## src/rtl/rx_fifo.sv

```systemverilog
// rx_fifo: first-word-fall-through receive buffer between RX deserializer and register read path.
// Define RX_FIFO_THRESH_EN to add the i_thresh / o_thresh_hit watermark output.
module rx_fifo #(
    parameter int DATA_WIDTH = 8,
    parameter int DEPTH      = 16,
    parameter int CNT_W      = $clog2(DEPTH + 1)
) (
    input  logic                  i_clk,
    input  logic                  i_rst,
    input  logic                  i_flush,
    input  logic                  i_rx_done,
    input  logic [DATA_WIDTH-1:0] i_rx_data,
    input  logic                  i_rd_en,
    output logic [DATA_WIDTH-1:0] o_rdata,
    output logic                  o_empty,
    output logic                  o_full,
    output logic [CNT_W-1:0]      o_count,
`ifdef RX_FIFO_THRESH_EN
    output logic                  o_drop,
    input  logic [CNT_W-1:0]      i_thresh,
    output logic                  o_thresh_hit
`else
    output logic                  o_drop
`endif
);

    localparam int PTR_W = $clog2(DEPTH);

    logic [DATA_WIDTH-1:0] r_mem [DEPTH];
    logic [PTR_W-1:0]      r_wr_ptr;
    logic [PTR_W-1:0]      r_rd_ptr;
    logic [CNT_W-1:0]      r_count;
    logic                  r_drop;

    logic w_full;
    logic w_empty;
    logic w_push;
    logic w_pop;
    logic w_clear;

    assign w_full  = (r_count == CNT_W'(DEPTH));
    assign w_empty = (r_count == '0);
    assign w_clear = i_rst | i_flush;
    // A push while full is dropped even if a pop frees a slot this cycle
    assign w_push  = i_rx_done & ~w_full;
    assign w_pop   = i_rd_en & ~w_empty;

    always_ff @(posedge i_clk) begin
        if (w_push && !w_clear) begin
            r_mem[r_wr_ptr] <= i_rx_data;
        end
    end

    always_ff @(posedge i_clk) begin
        if (w_clear) begin
            r_wr_ptr <= '0;
            r_rd_ptr <= '0;
            r_count  <= '0;
            r_drop   <= 1'b0;
        end else begin
            r_drop <= i_rx_done & w_full;
            if (w_push) begin
                r_wr_ptr <= r_wr_ptr + PTR_W'(1);
            end
            if (w_pop) begin
                r_rd_ptr <= r_rd_ptr + PTR_W'(1);
            end
            case ({w_push, w_pop})
                2'b10:   r_count <= r_count + CNT_W'(1);
                2'b01:   r_count <= r_count - CNT_W'(1);
                default: r_count <= r_count;
            endcase
        end
    end

    assign o_rdata = r_mem[r_rd_ptr];
    assign o_empty = w_empty;
    assign o_full  = w_full;
    assign o_count = r_count;
    assign o_drop  = r_drop;

`ifdef RX_FIFO_THRESH_EN
    assign o_thresh_hit = (i_thresh != '0) && (r_count >= i_thresh);
`endif

endmodule

```

## config.mk

```make
export PLATFORM = ihp-sg13g2
export DESIGN_NAME = rx_fifo
export DESIGN_NICKNAME = d
export VERILOG_FILES = /design/src/rtl/rx_fifo.sv
export SDC_FILE = /design/constraint.sdc
export NUM_CORES = 1
export LEC_CHECK = 0
export BUFFER_PORTS_ARGS = -buffer_cell sg13g2_buf_4
export CAP_MARGIN = 25
export CORE_ASPECT_RATIO = 0.7
export CORE_UTILIZATION = 45
export DETAILED_ROUTE_END_ITERATION = 12
export SLEW_MARGIN = 10
export SYNTH_ARGS = -nofsm -noshare
export SYNTH_HDL_FRONTEND = slang
export SYNTH_SLANG_ARGS = --single-unit
```

## constraint.sdc

```tcl
create_clock -name i_clk -period 1.95 [get_ports i_clk]
set_clock_uncertainty 0.15 [all_clocks]
set_input_delay 0.0975 -clock i_clk [delete_from_list [all_inputs] [get_ports i_clk]]
set_output_delay 0.0975 -clock i_clk [all_outputs]
set_load 0.05 [all_outputs]
```

==> results of run 1 <==
placed cells by master, fill, tap and decap left out, drive strengths merged, types with 11 or more instances in the layout:
cell	count
nor3	11
nor2	16
mux2	132
a22oi	16
buf	140
mux4	32
dlygate4sd3	13
inv	20
nand2	14
dfrbpq	146
nand3	15
tiehi	146
sequential cells by signal (all words and copies together) (netlist names), named ones only:
register  cells
o_drop        1
r_wr_ptr      4
r_mem       128
r_rd_ptr      4
o_count       5
report_power, final:
group | total (W) | switching (W) | internal [W]
Clock | 0.00352 | 0.00107 | 0.00245
Sequential | 0.00419 | 0.0000308 | 0.00416
Combinational | 0.000367 | 0.000198 | 0.000169
cell type report:
type / instances / area (sq um)
Clock buffer: 49 / 1504
Clock inverter: 14 / 76.20
Fill cell: 1339 / 11400
Inverter: 6 / 39.92
Multi-Input combinational cell: 292 / 4863
Sequential cell: 146 / 7156
Tie cell: 146 / 1060
Timing Repair Buffer: 104 / 1203
cell families after synthesis:
group | after synthesis | synth area share, %
mux | 164 | 28.38
flops | 146 | 56.16
simple gates | 94 | 7.080
buf+inv | 66 | 5.613
compound gates | 33 | 2.602
xor+xnor | 1 | 0.1140
other cells | 1 | 0.05698
per-stage QoR:
step | power, W | util, % | std cells | setup WS, ps
floorplan | 0.004466 | - | 650 | 414.2
global placement | 0.004568 | 51.43 | 677 | -90.92
detailed placement | 0.004572 | 51.43 | 677 | -152.2
CTS | 0.008107 | 58.18 | 756 | 5.540
global route | 0.008302 | 58.24 | 757 | 15.04
finish | 0.008079 | 58.24 | 757 | 149.3
final timing paths:
check | depth (start not counted) | slack [ps] | start | endpoint
min | 1 | 170 | r_mem[13][1] | r_mem[13][1]
min reg2reg | 1 | 170 | r_mem[13][1] | r_mem[13][1]
max | 7 | 150 | flop | o_rdata[0]
max reg2reg | 3 | 200 | r_wr_ptr[2] | r_mem[15][6]
timing repair:
action,in CTS,in global routing
setup buffers,3,1
pin swaps,4,1
endpoints found under the setup margin,28,13
resized for setup,2,1
hold buffers,13,0
hold endpoints to repair,112,0
routing by layer:
metal | GRT usage (%) | wire (microns) | share of wire, %
Metal5 | 0 | 0 | 0
Metal4 | 0.3450 | 415 | 1.9
Metal3 | 12.70 | 10370 | 48
Metal2 | 16.52 | 11040 | 51
==> results.yml, run 1 <==
outcome:
  outcome: "finished, violations left"
  violations: "fanout limit"
clocking:
  cts_buffers: 49
  clk_pin_slew_worst_paths_ps: 20
  cts_tree: "done"
  cts_htree_levels: 5
  clk_latency_ps: 360
  ctsRootBufferMaster: "buf_8"
  clkSinkCount: 146
  cts_buffer_depth: 3
setup_path:
  worstSetupStartpointType: "flop"
  crit_path_max_incr_delay_ps: 270
  crit_family: "buffers and inverters"
  critPathMaxFanout: 8
  crit_required_ps: 1700
  worstPathCellList: "buf_4, buf_1, buf_1, mux4_1, a22oi_1, nand2_1, buf_4"
  path_buf_inv: 4
  path_class: "flop to output pin"
  critPathArrivalTime_ps: 1550
  critPathSlowestCell: "dfrbpq_2"
  end_kind: "output pin"
sta:
  slew_viol_final: 0
  drv_fanout: 1
  hold_violations: 0
  setup_tns_ps: 0
  layout_min_cycle_time_ps: 1801
  clock.fmax_mhz: 555.3
  fin_crit_sh_pct: 92.34
  relSlewSlack_pct: 60.15
  rsz0062_at_grt: "no"
  setup_viol: 0
  holdWs_ps: 165.5
  tightestPinTransition_ps: 999.3
die:
  tapCellCount: 0
  die_w_microns: 236.1
  die_y_microns: 175.8
  ios: 29
  rows: 36
  coreArea_sq_mm: 0.02730
  initial_core_util_pct: 46.65
  die_area_sq_mm: 0.04149
place:
  dp_hpwl_mm: 15.64
  place_congestion: 0.4649
  io_buffers: 28
  place_area_sq_mm: 0.01404
finish:
  n_antenna_cell: 0
  nets: 758
  fin_area_sq_mm: 0.01590
  syn_to_final_growth_pct: 24.84
  drive_gt1_share_pct: 13.34
synth:
  ys_ff_latch: 146
  netlist_instances: 505
  synth.cell_area_sq_mm: 0.01274
  ys_seq_area_share_pct: 56.16
  synth.most_common_cell: "dfrbpq_1"
  syn_avg_cell_area_sq_um: 25.22
  synth_area_leader_cell: "dfrbpq_1"
  synth.area.top_cells: "dfrbpq_1 (56%), mux2_1 (19%), mux4_1 (9.6%), buf_1 (1.6%), buf_8 (1.5%)"
  synth_cell_type_count: 32
  synth_top_area_share_pct: 56.16
  yosys_warnings: 1
  ys.flop_type: "dfrbpq_1"
  synthTopCellsByCount: "dfrbpq_1 (146), mux2_1 (132), mux4_1 (32), buf_1 (28)"
route:
  drt_iter0_drc: 146
  via_count: 4422
  routed_via_density: 5.841
  wire_per_inst_microns: 28.83
  drc: 0
  ant_nets: 0
  drt_wl_total_mm: 21.82
  drtPass1Iterations: 4
global_route:
  antenna_found_initial: 0
  gr-usage-all-layers_pct: 7.303
  grt_max_degree: 17
  grt_pass1_vias: 4892
  grt_pass1_wl_mm: 34.48
  grt_overflow_total: 0
pwr:
  ir_worst_vdd_mv: 5.832
  power_density_mw_per_mm2: 508.0
  power.leakage_nw: 830.1
worst_hold_path:
  hp-class: "flop to flop"
run:
  maxCapViolations: 0
No activity file was read; power rests on OpenSTA's default activity.
==> run 2: changes to the inputs <==
Settings changed: GPL_ROUTABILITY_DRIVEN set to 0, MAX_ROUTING_LAYER set to Metal4.
==> run 2 against run 1 <==
Net effect:
- the run still ends with fanout limit unresolved
- highest routed layer unchanged
- critical path type unchanged
- worst setup slack got worse by 17 ps
- largest power group unchanged
- design area stayed put
- register-to-register slack barely moved
- first-iteration DRC count down 6.8%
- wire length shrank 0.26%
- die area did not move
- core utilization did not move
- fmax fell by 0.91%
- non-clock buffer count did not move
==> results.yml, run 2 (synthesis results as in run 1) <==
outcome:
  outcome: "finished, violations left"
  violations: "fanout limit"
die:
  rows: 36
  die_area_sq_mm: 0.04149
  coreArea_sq_mm: 0.02730
  ios: 29
  die_y_microns: 175.8
  initial_core_util_pct: 46.65
  tapCellCount: 0
  die_w_microns: 236.1
sta:
  hold_violations: 0
  drv_fanout: 1
  fin_crit_sh_pct: 93.19
  tightestPinTransition_ps: 1005
  setup_tns_ps: 0
  relSlewSlack_pct: 59.90
  setup_viol: 0
  rsz0062_at_grt: "no"
  slew_viol_final: 0
  clock.fmax_mhz: 550.3
  layout_min_cycle_time_ps: 1817
route:
  ant_nets: 0
  wire_per_inst_microns: 28.75
  drtPass1Iterations: 4
  via_count: 4396
  drt_wl_total_mm: 21.77
  drc: 0
  routed_via_density: 5.807
  drt_iter0_drc: 136
place:
  dp_hpwl_mm: 15.64
  io_buffers: 28
clocking:
  clk_latency_ps: 360
  clk_pin_slew_worst_paths_ps: 20
  cts_buffers: 49
  ctsRootBufferMaster: "buf_8"
  cts_buffer_depth: 3
  clkSinkCount: 146
  cts_htree_levels: 5
  cts_tree: "done"
setup_path:
  critPathMaxFanout: 8
  path_buf_inv: 4
  critPathArrivalTime_ps: 1570
  crit_family: "buffers and inverters"
  crit_path_max_incr_delay_ps: 270
  critPathSlowestCell: "dfrbpq_2"
  crit_required_ps: 1700
  end_kind: "output pin"
  worstPathCellList: "buf_4, buf_1, buf_1, mux4_1, a22oi_1, nand2_1, buf_4"
  path_class: "flop to output pin"
  worstSetupStartpointType: "flop"
finish:
  finish.utilization_pct: 58.24
  largest_register: "r_mem"
  drive_gt1_share_pct: 13.34
  nets: 758
  largest_reg_flops: 128
  layout_common_cells: "tiehi (146), dfrbpq_1 (144), mux2_1 (132)"
  layout_commonest_cell: "tiehi"
  syn_to_final_growth_pct: 24.84
  n_antenna_cell: 0
global_route:
  grt_pass1_wl_mm: 34.52
  grt_overflow_total: 0
  gr-usage-all-layers_pct: 10.08
  antenna_found_initial: 0
  grt_pass1_vias: 4930
  grt_max_degree: 17
pwr:
  ir_worst_vdd_mv: 5.825
  power.leakage_nw: 830.1
  power_density_mw_per_mm2: 508.3
run:
  maxCapViolations: 0
worst_hold_path:
  hp-class: "flop to flop"
[run 2: cell counts in the layout (fill, tap and decap cells not counted)]
No cell type changed its count.
[run 2: layout make-up]
type / instances / area (sq um)
Multi-Input combinational cell: 292 / 4863
Clock inverter: 14 / 76.20
Clock buffer: 49 / 1504
Inverter: 6 / 39.92
Sequential cell: 146 / 7156
Tie cell: 146 / 1060
Fill cell: 1339 / 11400
Timing Repair Buffer: 104 / 1203
[run 2: power breakdown]
group / switching, W / internal [W]
clock: 0.00107 / 0.00245
combinational: 0.000198 / 0.000169
sequential: 0.0000304 / 0.00416
[run 2: per-layer routing]
| layer | track usage [%] | vias to the layer above | wire length (microns) | share of wire [%] |
|---|---|---|---|---|
| Metal4 | 0.3450 | 0 | 433 | 2.0 |
| Metal3 | 12.73 | 53 | 10390 | 48 |
| Metal5 | - | - | 0 | 0 |
| Metal1 | - | 2329 | - | - |
| Metal2 | 16.46 | 2014 | 10950 | 50 |
[run 2: worst paths after layout]
| path | slack, ps | from | cells past startpoint | endpoint |
|---|---|---|---|---|
| setup reg to reg | 200 | r_wr_ptr[2] | 3 | r_mem[15][6] |
| setup / recovery | 130 | flop | 7 | o_rdata[0] |
| hold reg to reg | 170 | r_mem[8][1] | 1 | r_mem[8][1] |
| hold / removal | 170 | r_mem[8][1] | 1 | r_mem[8][1] |
[run 2: through the flow]
stage	power (W)	cell area (sq um)	hold slack (ps)	worst slack [ps]	cells
floorplan	0.004466	13790	137.9	414.2	650
global placement	0.004568	14040	145.1	-90.92	677
detailed placement	0.004572	14040	152.3	-152.2	677
CTS	0.008107	15890	143.5	5.540	756
global route	0.008304	15900	147.5	15.04	757
finish	0.008083	15900	165.6	132.7	757
[run 2: timing repair]
action / 4_1_cts / 5_1_grt
endpoints found under the setup margin: 28 / 13
pin swaps: 4 / 1
setup buffers: 3 / 1
hold buffers: 13 / 0
endpoints found under the hold margin: 112 / 0
gates cloned: 0 / 0
gates resized for setup: 2 / 1
==> run 3: changes to the inputs <==
Settings changed: CORE_ASPECT_RATIO 0.7 to 1.1.
==> run 3 against run 2 <==
Net effect:
- the flow still finishes with violations (fanout limit)
- register-to-register slack hardly changed
- clock power hardly changed
- critical path depth is 1 lower
- via count is 1.3% higher
- core utilization is 1.1 points lower
- design area is 0.21% lower
- combinational power is 2% higher
- non-clock buffer count is 2 higher
- highest routed layer unchanged
==> results.yml, run 3 (synthesis results as in run 1) <==
sta:
  rsz0062_at_grt: "no"
  tightestPinTransition_ps: 605.1
  timing.final.ws_setup_ps: 138.0
  drv_fanout: 1
  clock.fmax_mhz: 551.9
  setup_tns_ps: 0
  slew_viol_final: 0
  setup_viol: 0
  relSlewSlack_pct: 75.87
  layout_min_cycle_time_ps: 1812
  holdWs_ps: 157.3
  hold_violations: 0
  fin_crit_sh_pct: 92.92
finish:
  n_antenna_cell: 0
  largest_register: "r_mem"
  nets: 760
  nFillCells: 1397
  multi_input_comb_area_sq_mm: 0.004888
  largest_reg_flops: 128
  area.sequential_sq_mm: 0.007152
  drive_gt1_share_pct: 13.44
  syn_to_final_growth_pct: 24.59
  layout_common_cells: "dfrbpq_1 (146), tiehi (146), mux2_1 (132)"
die:
  rows: 46
  die_w_microns: 195.4
  coreArea_sq_mm: 0.02779
  initial_core_util_pct: 45.83
  ios: 29
  tapCellCount: 0
  die_y_microns: 211.5
  die_area_sq_mm: 0.04132
place:
  io_buffers: 28
  dp_hpwl_mm: 15.19
  dpl_worst_slack_ps: -71.76
setup_path:
  end_kind: "output pin"
  path_class: "flop to output pin"
  crit_required_ps: 1700
  critPathMaxFanout: 8
  critPathArrivalTime_ps: 1560
  worstSetupStartpointType: "flop"
  reg2regPathDepth: 6
  r2r_slack_ps: 200
global_route:
  grt_max_degree: 17
  antenna_found_initial: 0
  gr-usage-all-layers_pct: 9.881
  grt_overflow_total: 0
  grt_pass1_vias: 4852
  grt_pass1_wl_mm: 33.28
worst_hold_path:
  holdPathStages: 3
  hp-class: "input pin to flop"
clocking:
  cts_buffers: 49
  cts_htree_levels: 5
  clk_pin_slew_worst_paths_ps: 20
  cts_tree: "done"
  clk_latency_ps: 370
  ctsRootBufferMaster: "buf_8"
  clkSinkCount: 146
  cts_buffer_depth: 3
route:
  via_count: 4454
  ant_nets: 0
  drt_iter0_drc: 166
  wire_per_inst_microns: 28.25
  routed_via_density: 5.868
  drc: 0
  drt_wl_total_mm: 21.44
  drtPass1Iterations: 4
pwr:
  power.leakage_nw: 860.5
  ir_worst_vdd_mv: 3.997
  power_density_mw_per_mm2: 509.5
  pwr-share-comb_pct: 4.7
  p_switching_w: 0.001299
  clkPwrFrac_pct: 43.5
  sequentialPowerShare_pct: 51.8
  p_int_w: 0.006785
  sw_frac_of_total_pct: 16.07
outcome:
  violations: "fanout limit"
  outcome: "finished, violations left"
run:
  maxCapViolations: 0
[run 3: final timing paths]
path	startpoint	to
worst max register to register	r_wr_ptr[0]	r_mem[4][3]
worst min-delay path	i_rx_data[7]	r_mem[7][7]
worst min register to register	r_mem[15][2]	r_mem[15][2]
worst max-delay path	flop	o_rdata[6]
[run 3: metal layers]
layer	GRT usage, %	wire, microns
Metal3	10.92	9134
Metal5	-	0
Metal4	0.1725	721
Metal2	18.24	11580
[run 3: area by class of cell]
cell class / count / area share [%]
Clock inverter: 14 / 0.4802
Multi-Input combinational cell: 292 / 30.80
Tie cell: 146 / 6.677
Inverter: 6 / 0.2515
Timing Repair Buffer: 106 / 7.238
Clock buffer: 49 / 9.479
Sequential cell: 146 / 45.07
[run 3: power by group through the flow]
stage	Clock, W	Sequential [W]	Combinational [W]
after floorplan	0	0.00421	0.000251
after global placement	0	0.00422	0.000352
after detailed placement	0	0.00422	0.000356
after CTS	0.00355	0.00419	0.000373
after global routing	0.00370	0.00420	0.000409
final	0.00352	0.00419	0.000376
[run 3: stage by stage]
| step | cell area [sq um] | std cells | total power, W | utilization [%] |
|---|---|---|---|---|
| 3_5_place_dp | 13970 | 678 | 0.004580 | 50.26 |
| 3_3_place_gp | 13970 | 678 | 0.004573 | 50.26 |
| 4_1_cts | 15770 | 754 | 0.008116 | 56.73 |
| 5_1_grt | 15870 | 759 | 0.008305 | 57.10 |
| 6_report | 15870 | 759 | 0.008084 | 57.10 |
| 2_1_floorplan | 13790 | 650 | 0.004466 | - |
[run 3: repair_timing]
item | in CTS | in global routing
setup endpoints to repair | 9 | 47
hold endpoints to repair | 112 | 1
hold buffers | 12 | 1
pin swaps | 1 | 3
setup buffers | 1 | 4
gates resized for setup | 1 | 5
[run 3: critical path, stage by stage, from the launching register on]
cell,delay [ps]
dfrbpq_1,200
buf_2,200
buf_4,200
mux4_1,270
a22oi_1,100
nand2_1,90
buf_4,120
